## config.mk

```make
export PLATFORM = asap7
export DESIGN_NAME = led_pwm_ctrl
export DESIGN_NICKNAME = d
export VERILOG_FILES = /design/src/rtl/led_pwm_pkg.sv /design/src/rtl/pwm_channel.sv /design/src/rtl/led_pwm_ctrl.sv
export SDC_FILE = /design/constraint.sdc
export NUM_CORES = 1
export LEC_CHECK = 0
export BUFFER_PORTS_ARGS = -buffer_cell BUFx2_ASAP7_75t_R
export CAP_MARGIN = 40
export CORE_MARGIN = 1.2
export CORE_UTILIZATION = 25
export CORNER = BC
export DETAILED_ROUTE_END_ITERATION = 8
export GPL_TIMING_DRIVEN = 0
export SYNTH_ARGS = -nofsm -noshare
export SYNTH_HDL_FRONTEND = slang
export SYNTH_SLANG_ARGS = --single-unit
export TNS_END_PERCENT = 30
```

## constraint.sdc

```tcl
# times in ps, capacitances in fF
create_clock -name clk -period 750 [get_ports clk]
set_clock_uncertainty 10 [all_clocks]
set_input_delay 37.5 -clock clk [delete_from_list [all_inputs] [get_ports clk]]
set_output_delay 37.5 -clock clk [all_outputs]
set_load 10 [all_outputs]
```

## src/rtl/led_pwm_pkg.sv

```systemverilog
// Shared definitions for the LED PWM controller: register offsets, CTRL/STATUS
// field positions and the per-channel state record.
package led_pwm_pkg;

   // Channel state is sized by this constant; the top's CNT_W must match it.
   localparam int PWM_CNT_W = 8;

   localparam logic [5:0] ADDR_CTRL      = 6'h00;
   localparam logic [5:0] ADDR_PRESCALE  = 6'h04;
   localparam logic [5:0] ADDR_STATUS    = 6'h08;
   localparam logic [5:0] ADDR_DUTY_BASE = 6'h10;

   localparam int CTRL_EN_LSB   = 0;
   localparam int CTRL_BRE_LSB  = 16;
   localparam int STAT_BUSY_BIT = 0;
   localparam int STAT_WRAP_BIT = 1;

   typedef enum logic {
      DIR_UP   = 1'b0,
      DIR_DOWN = 1'b1
   } dir_e;

   typedef struct packed {
      logic [PWM_CNT_W-1:0] duty;
      logic [PWM_CNT_W-1:0] shadow;
      dir_e                 dir;
   } ch_state_t;

endpackage

```

## src/rtl/pwm_channel.sv

```systemverilog
// One LED PWM channel: shadow and effective duty, breathe ramp, registered compare.
//
//   state    | meaning
//   DIR_UP   | breathe ramp climbing toward full duty (held here outside breathe)
//   DIR_DOWN | breathe ramp falling toward zero duty
module pwm_channel
   import led_pwm_pkg::*;
#(
   parameter bit ACTIVE_LOW = 1'b1
) (
   input  logic                 clk,
   input  logic                 rst_n,
   input  logic                 wrap_i,
   input  logic                 duty_we_i,
   input  logic [PWM_CNT_W-1:0] duty_wdata_i,
   input  logic                 ch_en_i,
   input  logic                 breathe_en_i,
   input  logic [PWM_CNT_W-1:0] cnt_i,
   output logic [PWM_CNT_W-1:0] shadow_o,
   output logic                 pwm_o
);

   localparam logic [PWM_CNT_W-1:0] DUTY_MAX = '1;
   localparam logic [PWM_CNT_W-1:0] ONE      = PWM_CNT_W'(1);

   ch_state_t st_q;
   logic      on_q;

   always_ff @(posedge clk or negedge rst_n) begin
      if (!rst_n) begin
         st_q <= '{duty: '0, shadow: '0, dir: DIR_UP};
         on_q <= 1'b0;
      end else begin
         if (duty_we_i && !breathe_en_i) begin
            st_q.shadow <= duty_wdata_i;
         end
         if (!breathe_en_i) begin
            st_q.dir <= DIR_UP;
         end
         // Effective duty only moves on a period boundary, so a period is never cut short.
         if (wrap_i) begin
            if (!breathe_en_i) begin
               st_q.duty <= st_q.shadow;
            end else if (st_q.dir == DIR_UP) begin
               if (st_q.duty == DUTY_MAX) begin
                  st_q.dir  <= DIR_DOWN;
                  st_q.duty <= st_q.duty - ONE;
               end else begin
                  st_q.duty <= st_q.duty + ONE;
               end
            end else begin
               if (st_q.duty == '0) begin
                  st_q.dir  <= DIR_UP;
                  st_q.duty <= st_q.duty + ONE;
               end else begin
                  st_q.duty <= st_q.duty - ONE;
               end
            end
         end
         on_q <= (cnt_i < st_q.duty);
      end
   end

   assign shadow_o = st_q.shadow;
   // Enable gates the registered compare so disabling takes effect with the CTRL register.
   assign pwm_o    = ACTIVE_LOW ^ (ch_en_i & on_q);

endmodule

```

## src/rtl/led_pwm_ctrl.sv

```systemverilog
// Memory-mapped LED PWM controller: register file and bus decode, shared prescaler
// and period counter, and one pwm_channel per LED output.
module led_pwm_ctrl
   import led_pwm_pkg::*;
#(
   parameter int NUM_CH     = 4,
   parameter int CNT_W      = PWM_CNT_W,
   parameter int PRESCALE_W = 16,
   parameter bit ACTIVE_LOW = 1'b1
) (
   input  logic              clk,
   input  logic              rst_n,
   input  logic              sel,
   input  logic              we,
   input  logic [5:0]        addr,
   input  logic [31:0]       wdata,
   output logic [31:0]       rdata,
   output logic [NUM_CH-1:0] pwm_o,
   output logic              wrap_o
);

   localparam logic [CNT_W-1:0] CNT_LAST = CNT_W'((2 ** CNT_W) - 2);

   logic [3:0]            widx;
   logic [3:0]            duty_idx;
   logic                  wr;
   logic                  rd;
   logic                  hit_ctrl;
   logic                  hit_presc;
   logic                  hit_status;
   logic                  hit_duty;
   logic                  wrap_clr;
   logic [NUM_CH-1:0]     ch_en_q;
   logic [NUM_CH-1:0]     breathe_q;
   logic [PRESCALE_W-1:0] prescale_q;
   logic [PRESCALE_W-1:0] presc_cnt_q;
   logic [CNT_W-1:0]      cnt_q;
   logic                  tick;
   logic                  wrap;
   logic                  wrap_q;
   logic                  sticky_q;
   logic [31:0]           rdata_d;
   logic [31:0]           rdata_q;
   logic [PWM_CNT_W-1:0]  shadow [NUM_CH];
   logic                  unused_bits;

   assign widx       = addr[5:2];
   assign wr         = sel & we;
   assign rd         = sel & ~we;
   assign hit_ctrl   = (widx == ADDR_CTRL[5:2]);
   assign hit_presc  = (widx == ADDR_PRESCALE[5:2]);
   assign hit_status = (widx == ADDR_STATUS[5:2]);
   assign duty_idx   = widx - ADDR_DUTY_BASE[5:2];
   assign hit_duty   = (widx >= ADDR_DUTY_BASE[5:2]) && (duty_idx < 4'(NUM_CH));
   assign wrap_clr   = wr & hit_status & wdata[STAT_WRAP_BIT];

   assign unused_bits = ^{wdata[31:CTRL_BRE_LSB+NUM_CH], addr[1:0]};

   always_ff @(posedge clk or negedge rst_n) begin
      if (!rst_n) begin
         ch_en_q    <= '0;
         breathe_q  <= '0;
         prescale_q <= '0;
      end else if (wr) begin
         if (hit_ctrl) begin
            ch_en_q   <= wdata[CTRL_EN_LSB +: NUM_CH];
            breathe_q <= wdata[CTRL_BRE_LSB +: NUM_CH];
         end
         if (hit_presc) begin
            prescale_q <= wdata[PRESCALE_W-1:0];
         end
      end
   end

   assign tick = (presc_cnt_q == prescale_q);
   assign wrap = tick && (cnt_q == CNT_LAST);

   always_ff @(posedge clk or negedge rst_n) begin
      if (!rst_n) begin
         presc_cnt_q <= '0;
         cnt_q       <= '0;
         wrap_q      <= 1'b0;
         sticky_q    <= 1'b0;
      end else begin
         // A new PRESCALE value restarts the tick phase from zero.
         if ((wr && hit_presc) || tick) begin
            presc_cnt_q <= '0;
         end else begin
            presc_cnt_q <= presc_cnt_q + PRESCALE_W'(1);
         end
         if (tick) begin
            cnt_q <= (cnt_q == CNT_LAST) ? '0 : cnt_q + CNT_W'(1);
         end
         wrap_q   <= wrap;
         sticky_q <= wrap | (sticky_q & ~wrap_clr);
      end
   end

   always_comb begin
      rdata_d = '0;
      if (hit_ctrl) begin
         rdata_d[CTRL_EN_LSB +: NUM_CH]  = ch_en_q;
         rdata_d[CTRL_BRE_LSB +: NUM_CH] = breathe_q;
      end else if (hit_presc) begin
         rdata_d[PRESCALE_W-1:0] = prescale_q;
      end else if (hit_status) begin
         rdata_d[STAT_BUSY_BIT] = |ch_en_q;
         rdata_d[STAT_WRAP_BIT] = sticky_q;
      end else if (hit_duty) begin
         for (int i = 0; i < NUM_CH; i++) begin
            if (duty_idx == 4'(i)) begin
               rdata_d[PWM_CNT_W-1:0] = shadow[i];
            end
         end
      end
   end

   always_ff @(posedge clk or negedge rst_n) begin
      if (!rst_n) begin
         rdata_q <= '0;
      end else if (rd) begin
         rdata_q <= rdata_d;
      end
   end

   assign rdata  = rdata_q;
   assign wrap_o = wrap_q;

   for (genvar i = 0; i < NUM_CH; i++) begin : g_ch
      pwm_channel #(
         .ACTIVE_LOW(ACTIVE_LOW)
      ) u_ch (
         .clk          (clk),
         .rst_n        (rst_n),
         .wrap_i       (wrap),
         .duty_we_i    (wr && hit_duty && (duty_idx == 4'(i))),
         .duty_wdata_i (wdata[PWM_CNT_W-1:0]),
         .ch_en_i      (ch_en_q[i]),
         .breathe_en_i (breathe_q[i]),
         .cnt_i        (cnt_q),
         .shadow_o     (shadow[i]),
         .pwm_o        (pwm_o[i])
      );
   end

endmodule
```

-- After elaboration in Yosys (flattened, before gate mapping)
Index checks and enable logic that the tools add are counted.
- add/subtract/negate cells: 11
- $lt $le $gt $ge: 6
- equality and inequality tests: 11
- mux-type cells: 54
- bitwise gates (word level): 16
- reductions and logical operators: 26
- operators with widths (operator ; count):
    8-bit 2-to-1 mux ; 24
    8-bit by 1-bit adder with 8-bit output, second input constant ; 5
    8-bit == test, second input constant ; 5
    8-bit logical NOT ; 4
    8-bit less-than comparator ; 4
    8-bit by 1-bit subtractor with 8-bit output, second input constant ; 4
    1-bit 2-to-1 mux ; 24
    16-bit by 1-bit adder with 16-bit output, second input constant ; 1
    16-bit == test ; 1
    16-bit 2-to-1 mux ; 1
    4-bit by 2-bit == test with 1-bit output, second input constant ; 3
    1-bit logical AND ; 12
    12-bit 2-to-1 mux ; 1
    1-bit bitwise AND ; 9
    4-bit by 1-bit == test with 1-bit output, second input constant ; 2
    4-bit logical NOT ; 2
    4-bit 2-to-1 mux ; 2
    6-bit 2-to-1 mux ; 1
    1-bit inverter ; 6
    4-bit by 3-bit greater-or-equal comparator with 1-bit output, second input constant ; 1
    1-bit logical NOT ; 4
    4-bit by 3-bit less-than comparator with 1-bit output, second input constant ; 1
    2-bit AND reduction ; 2
    4-bit OR reduction ; 1
    4 further kinds ; 4
- register bits: 142
- output and inout port bits: 37
- logic and storage cells: 148

-- Depth between registers and ports, before layout
Gate-level depths: netlist of run 1.
- depth in word-level cells: 10
- gate-level depth with buffers: 9
- mapped depth without buffers: 7

-- Hierarchy
A second synthesis of run 1 with hierarchy kept.
- cells, all modules: 974
- area, all modules: 133.130 µm²
- modules (own cells, without submodules) (module ; times used ; cells each ; area an instance (µm²) ; seq. area each (µm²)):
    pwm_channel ; 4 ; 146 ; 19.085 ; 6.823
    led_pwm_ctrl ; 1 ; 390 ; 56.789 ; 26.536

-- Worst setup path after synthesis of run 1
OpenSTA, ideal clock, no wires.
- kind: reg-to-reg
- from: reg presc_cnt_q[0]
- to: reg g_ch[0].u_ch.st_q[0] (netlist bit)
- library setup time: 14.7 ps
- data arrival time: 227.6 ps
- setup slack: 497.8 ps
- cell stages (with the launch flop): 10
- clock period less this slack: 252.2 ps
- cells stage by stage: DFFASRHQNx1 -> XOR2x2 -> OR4x1 -> OR2x2 -> OR4x1 -> BUFx6f -> INVx4 -> BUFx4f -> AND2x2 -> OA21x2
- cells in the longest elaborated chain, start to end: 3
- ends and longest elaborated chain (item ; RTL line ; text):
    from (decl) ; led_pwm_ctrl.sv:36 ; logic [PRESCALE_W-1:0] presc_cnt_q;
    from (signal assigned) ; led_pwm_ctrl.sv:89 ; presc_cnt_q <= presc_cnt_q + PRESCALE_W'(1);
    16-bit == test ; led_pwm_ctrl.sv:75 ; assign tick = (presc_cnt_q == prescale_q);
    1-bit logical AND ; led_pwm_ctrl.sv:76 ; assign wrap = tick && (cnt_q == CNT_LAST);
    1-bit 2-to-1 mux ; pwm_channel.sv:41 ; if (wrap_i) begin
    to (signal assigned) ; pwm_channel.sv:31 ; st_q <= '{duty: '0, shadow: '0, dir: DIR_UP};
    to (decl) ; pwm_channel.sv:26 ; ch_state_t st_q;
No other way between the ends.
A chain may end at the register's enable or synchronous reset.

-- Worst setup path after layout of run 1
- from: reg presc_cnt_q[0]
- to: reg g_ch[3].u_ch.st_q[0] (netlist bit)
- cells in the longest elaborated chain, start to end: 3
- ends and longest elaborated chain (item ; RTL line):
    16-bit == test ; led_pwm_ctrl.sv:75
    1-bit logical AND ; led_pwm_ctrl.sv:76
    1-bit 2-to-1 mux ; pwm_channel.sv:41
    to (signal assigned) ; pwm_channel.sv:31
    to (decl) ; pwm_channel.sv:26
No other way between the ends.

==> flow_metrics.py, run 1 <==
metrics = {
    "worst_setup_path": {
        "cp_slowest_cell": "DFFASRHQNx1",
        "r2r_end": "g_ch[3].u_ch.st_q[0]",
        "cp.arrival_ps": 320,
        "reg2reg_from": "presc_cnt_q[0]",
        "end_kind": "register",
        "reg2reg_slack_ps": 464,
        "crit_buf_inv": 3,
        "cp.required_ps": 783,
        "path_delay_family": "simple AND/OR/NAND/NOR gates",
        "worstPathMaxFanout": 10,
        "crit_path_frequent_cell": "OR4x1",
        "crit_chain": "XOR2x2 > OR4x1 > OR2x2 > OR4x1 > BUFx6f > INVx4 > BUFx3 > OA211x2",
        "rr_worst_depth": 8,
        "max_stage_delay_ps": 59,
        "crit_path_start_kind": "register",
        "critPathKind": "reg2reg",
    },
    "routing": {
        "vias": 10130,
        "drc": 0,
        "ant_nets": 0,
        "drtIter0Drc": 271,
        "wirelength_mm": 3.380,
        "wl_m3_mm": 1.688,
        "drt-m2-wl_mm": 1.335,
        "wl_m4_um": 296,
        "viasPerCell": 7.338,
        "first_pass_iters": 5,
        "wire_per_inst_um": 2.449,
    },
    "sta": {
        "slew_headroom_pct": 69.87,
        "post-route-period-util_pct": 38.19,
        "rsz0062_at_grt": "no",
        "holdWs_ps": 4.302,
        "fin_crit_ps": 286.4,
        "setup_ws_ps": 463.6,
        "tns_ps": 0,
        "setup_violations": 0,
        "drv_slew": 0,
        "fmax_mhz": 3491,
        "hold_viol": 0,
        "tightest_slew_ps": 96.42,
    },
    "grt": {
        "overflow": 0,
        "grt_max_degree": 56,
        "track_usage_pct": 6.333,
        "grt_pass1_vias": 8887,
        "grt_pass1_wl_mm": 5.069,
    },
    "floorplanning": {
        "io_pins": 79,
        "die_w_um": 25.19,
        "initial_core_util_pct": 25.48,
        "num_rows": 83,
        "dieHeight_um": 25.19,
        "coreArea_um2": 509.5,
        "die_area_um2": 634.5,
    },
    "synth": {
        "synth_top_area_share_pct": 41.46,
        "synth-seq-cells": 142,
        "ys_warn_count": 1,
        "synth_top_area_cell": "DFFASRHQNx1",
        "netlist_area_um2": 129.8,
        "synth_area_leaders": "DFFASRHQNx1, NAND2x1, OA21x2, BUFx2, AO21x1",
        "yosysSeqAreaShare_pct": 41.46,
        "avgSynthCellArea_um2": 0.1408,
        "synth-async-reset-ratio_pct": 100.0,
        "yosysMostFrequentCell": "DFFASRHQNx1",
        "synthCells": 922,
        "synth_cell_types": 38,
        "synth_ff_type": "DFFASRHQNx1",
        "synth_common_cells": "DFFASRHQNx1, BUFx2, NAND2x1",
    },
    "finish": {
        "nets": 1243,
        "area_delta_synth_final_pct": 21.75,
        "diodes": 0,
        "layout-drive-gt1-share_pct": 34.10,
        "nFillCells": 2271,
    },
    "cts": {
        "cts_setup_buffers": 0,
        "clockBufferDepth": 2,
        "cts_root_buffer": "BUFx8",
        "cts_tree": "done",
        "cts_resized": 0,
        "clock-sinks": 142,
        "clk_pin_slew_ps": 13,
        "hold_buffers": 53,
        "htreeDepth": 4,
        "cts_buffers": 17,
        "clk_latency_ps": 62,
    },
    "pwr": {
        "combPwrFrac_pct": 21.0,
        "pwr_density_cell_nw_per_um2": 5311,
        "fin_total_pwr_uw": 839.5,
        "p_int_uw": 558.7,
        "pwr-share-seq_pct": 34.2,
        "ir_worst_vdd_v": 0.002820,
        "pwr-share-clk_pct": 44.8,
        "swShare_pct": 33.44,
        "p_switching_uw": 280.7,
        "power_leakage_uw": 0.09073,
    },
    "worst_hold_path": {
        "hold_depth": 3,
        "hold_path.class": "in2reg",
        "hold_path_end": "ch_en_q[0]",
        "worstHoldStart": "wdata[0]",
    },
    "placement": {
        "dpl.hpwl_mm": 2.516,
        "dpl_worst_slack_ps": 475.2,
        "place.gp.congestion": 0.5695,
        "place.port_buffers": 52,
    },
    "flow_run": {
        "cap_violations": 0,
    },
    "outcome": {
        "outcome": "finished, final reports clean",
    },
}
## registers in the layout, summed over array words and instances (netlist names)
register            flops
g_ch.u_ch.on_q          4
g_ch.u_ch.st_q         36
ch_en_q                 4
rdata                  20
g_ch.u_ch.shadow_o     32
wrap_o                  1
prescale_q             16
breathe_q               4
presc_cnt_q            16
cnt_q                   8
sticky_q                1
## per-layer routing
layer / vias up / track usage (%)
M3: 643 / 12.85
M1: 3653 / -
M4: 70 / 1.709
M2: 5754 / 14.98
M7: - / 0
M5: 5 / 1.280
M6: 2 / 0
## cell usage in the layout, fill, tap and decap left out, types with 3 or more instances in the layout
cell type / count
AOI221x1: 4
MAJx2: 6
TIEHIx1: 142
OA21x2: 61
AO221x1: 13
OAI22x1: 8
INVx5: 3
AO21x1: 59
XNOR2x2: 14
INVx4: 5
AND2x2: 21
TIELOx1: 12
INVx1: 77
OA22x2: 5
AND4x1: 17
AOI21x1: 27
AOI22x1: 4
CKINVDCx6p67: 3
NOR3x1: 3
OA211x2: 25
AND5x1: 5
AO32x1: 9
OA222x2: 12
OR2x2: 16
NOR2x1: 33
BUFx16f: 19
AO22x1: 10
OR5x1: 11
BUFx2: 187
OAI21x1: 35
AOI211x1: 6
XOR2x2: 22
AND3x1: 38
BUFx6f: 4
BUFx3: 4
OR4x1: 20
NAND2x1: 78
OR3x1: 47
DFFASRHQNx1: 142
## per-stage QoR
step	util (%)	instance area, um2	std cells
floorplan	-	136.5	1074
global placement	28.48	145.1	1292
detailed placement	28.68	146.1	1295
CTS	31.03	158.1	1380
global route	31.03	158.1	1380
finish	31.03	158.1	1380
## final cells by class
type,instances,area (um2),share of cell area (%)
clock buffer,18,5.380,3.403
buffer,90,6.940,4.390
clock inverter,14,2.741,1.734
inverter,78,3.455,2.186
multi-input combinational,610,65.52,41.45
sequential,142,53.83,34.05
timing repair buffer,108,8.631,5.460
tap,166,4.841,3.062
tie,154,6.736,4.261
## cells by family (layout without fill, tap and decap cells)
family          Yosys count  in the layout  share of synthesized area (%)
simple gates            289            289                          20.42
compound gates          279            279                          25.00
other cells               2            154                        0.06738
flops                   142            142                          41.46
buf+inv                 168            308                          8.007
fa+ha+maj                 6              6                         0.6064
xor+xnor                 36             36                          4.447
## power groups by stage
stage                     Clock [uW]  Sequential [uW]  Combinational, uW
after floorplan                    0              282                137
after global placement             0              292                163
after detailed placement           0              291                166
after CTS                        381              286                176
after global routing             390              288                184
final                            376              287                177
## worst register-to-register path, stage delays in order (launching register included)
cell and delay [ps]:
DFFASRHQNx1 59, XOR2x2 27, OR4x1 31, OR2x2 23, OR4x1 30, BUFx6f 18
INVx4 15, BUFx3 25, OA211x2 31
## worst max path at each step
stage / start / endpoint / cells past startpoint
2_1_floorplan: presc_cnt_q[0] / g_ch[0].u_ch.st_q[0] / 9
3_3_place_gp: presc_cnt_q[0] / g_ch[3].u_ch.st_q[12] / 9
3_5_place_dp: presc_cnt_q[0] / g_ch[3].u_ch.st_q[12] / 9
4_1_cts: presc_cnt_q[0] / g_ch[3].u_ch.st_q[0] / 8
5_1_grt: presc_cnt_q[0] / g_ch[3].u_ch.st_q[0] / 8
6_report: presc_cnt_q[0] / g_ch[3].u_ch.st_q[0] / 8
Power figures use the tool's default switching activity.
==> run 2, diff against run 1 <==
==> constraint.sdc (replaced) <==
# times in ps, capacitances in fF
create_clock -name clk -period 270 [get_ports clk]
set_clock_uncertainty 10 [all_clocks]
set_input_delay 13.5 -clock clk [delete_from_list [all_inputs] [get_ports clk]]
set_output_delay 13.5 -clock clk [all_outputs]
set_load 10 [all_outputs]
==> flow_metrics.py, run 2 (same netlist as run 1, synthesis figures left out) <==
metrics = {
    "placement": {
        "dpl_worst_slack_ps": -4.846,
        "place.gp.congestion": 0.5695,
        "place.port_buffers": 52,
        "dpl.hpwl_mm": 2.516,
    },
    "worst_setup_path": {
        "crit_path_start_kind": "register",
        "crit_chain": "XOR2x2 > OR4x1 > OR2x2 > OR4x1 > BUFx6f > BUFx4f > AO21x1 > OAI22x1",
        "max_stage_delay_ps": 48,
        "r2r_end": "g_ch[1].u_ch.st_q[14]",
        "cp_slowest_cell": "DFFASRHQNx1",
        "reg2reg_from": "presc_cnt_q[15]",
        "cp.required_ps": 302,
        "worstPathMaxFanout": 10,
        "end_kind": "register",
        "cp.arrival_ps": 301,
        "critPathLaunch": "presc_cnt_q[15]",
        "reg2reg_slack_ps": 2,
        "rr_worst_depth": 8,
        "critPathKind": "reg2reg",
        "crit_path_frequent_cell": "OR4x1",
    },
    "worst_hold_path": {
        "hold_path.class": "in2reg",
        "hold_path_end": "ch_en_q[0]",
        "worstHoldStart": "wdata[0]",
        "hold_depth": 5,
    },
    "cts": {
        "clk_pin_slew_ps": 14,
        "clockBufferDepth": 2,
        "cts_buffers": 17,
        "clock-sinks": 142,
        "htreeDepth": 4,
        "cts_root_buffer": "BUFx8",
        "clk_latency_ps": 64,
        "cts_tree": "done",
    },
    "finish": {
        "layout-drive-gt1-share_pct": 38.41,
        "area_delta_synth_final_pct": 27.14,
        "final_common_cell": "BUFx2",
        "largest_reg_flops": 36,
        "nets": 1328,
        "final_core_util_pct": 32.40,
        "mostFrequentLayoutCells": "BUFx2, DFFASRHQNx1, TIEHIx1",
        "largest-register": "g_ch.u_ch.st_q",
        "diodes": 0,
    },
    "floorplanning": {
        "dieHeight_um": 25.19,
        "coreArea_um2": 509.5,
        "die_w_um": 25.19,
        "num_rows": 83,
        "initial_core_util_pct": 25.48,
        "io_pins": 79,
        "die_area_um2": 634.5,
    },
    "pwr": {
        "ir_worst_vdd_v": 0.007907,
        "power_leakage_uw": 0.09666,
        "pwr_density_cell_nw_per_um2": 14720,
        "fin_total_pwr_uw": 2430,
    },
    "sta": {
        "tightest_slew_ps": 97.76,
        "fin_crit_ps": 268.3,
        "setup_violations": 0,
        "rsz0062_at_grt": "yes",
        "tns_ps": 0,
        "fmax_mhz": 3727,
        "slew_headroom_pct": 69.45,
        "post-route-period-util_pct": 99.36,
        "hold_viol": 0,
        "holdWs_ps": 2.894,
        "setup_ws_ps": 1.719,
        "drv_slew": 0,
    },
    "grt": {
        "track_usage_pct": 6.555,
        "grt_pass1_vias": 9282,
        "overflow": 0,
        "grt_max_degree": 56,
        "grt_pass1_wl_mm": 5.252,
    },
    "routing": {
        "drc": 0,
        "wl_m3_mm": 1.763,
        "drtIter0Drc": 287,
        "drt-m2-wl_mm": 1.366,
        "viasPerCell": 7.186,
        "wl_m4_um": 304,
        "wire_per_inst_um": 2.393,
        "first_pass_iters": 4,
        "wirelength_mm": 3.506,
        "ant_nets": 0,
        "vias": 10530,
    },
    "outcome": {
        "outcome": "finished, final reports clean",
    },
    "flow_run": {
        "cap_violations": 0,
    },
}
## run 2: repair_timing
| action | in CTS | in global routing |
|---|---|---|
| gates cloned | 0 | 0 |
| gates resized for setup | 10 | 2 |
| hold buffers | 110 | 0 |
| setup endpoints to repair | 38 | 13 |
| setup buffers | 18 | 10 |
| pin swaps | 1 | 0 |
| endpoints found under the hold margin | 219 | 0 |
## run 2: report_power, final
part	internal, uW	total, uW	switching (uW)	leakage (uW)
registers	689	773	84.0	0.0160
clock network	613	1050	434	0.00664
logic	323	609	286	0.0740
## run 2: worst max path at each step
stage               cells past startpoint               endpoint  slack [ps]
finish                                  8  g_ch[1].u_ch.st_q[14]           2
global route                            9  g_ch[1].u_ch.st_q[14]        -0.4
CTS                                     8  g_ch[1].u_ch.st_q[14]        -0.2
detailed placement                      9  g_ch[3].u_ch.st_q[12]          -5
global placement                        9  g_ch[3].u_ch.st_q[12]          -5
floorplan                               9   g_ch[0].u_ch.st_q[0]          18
## run 2: area by class of cell
cell class,count,area [um2]
fill,2273,344.4
clock buffer,18,5.380
buffer,90,7.305
sequential,142,53.83
inverter,78,3.485
clock inverter,14,2.741
tap,166,4.841
tie,154,6.736
timing repair buffer,193,15.24
multi-input combinational,610,65.52
## run 2: critical path: cells and delay by family, from the launching register on
kind                      cells  cell delay (ps)
AOI/OAI and AO/OA             2               33
xor gates and xnor gates      1               23
and+or+nand+nor               3               84
DFF                           1               48
buffers and inverters         2               40
## run 2: metal layers
layer	GRT usage (%)	vias up
M1	-	3823
M2	15.33	5995
M3	13.38	633
M4	1.721	74
M5	1.456	2
M6	0	0
M7	0	-
## run 2: stage by stage
step	cells	cell area [um2]
3_5_place_dp	1295	146.1
2_1_floorplan	1074	136.5
6_report	1465	165.1
5_1_grt	1465	165.1
3_3_place_gp	1292	145.1
4_1_cts	1455	164.1
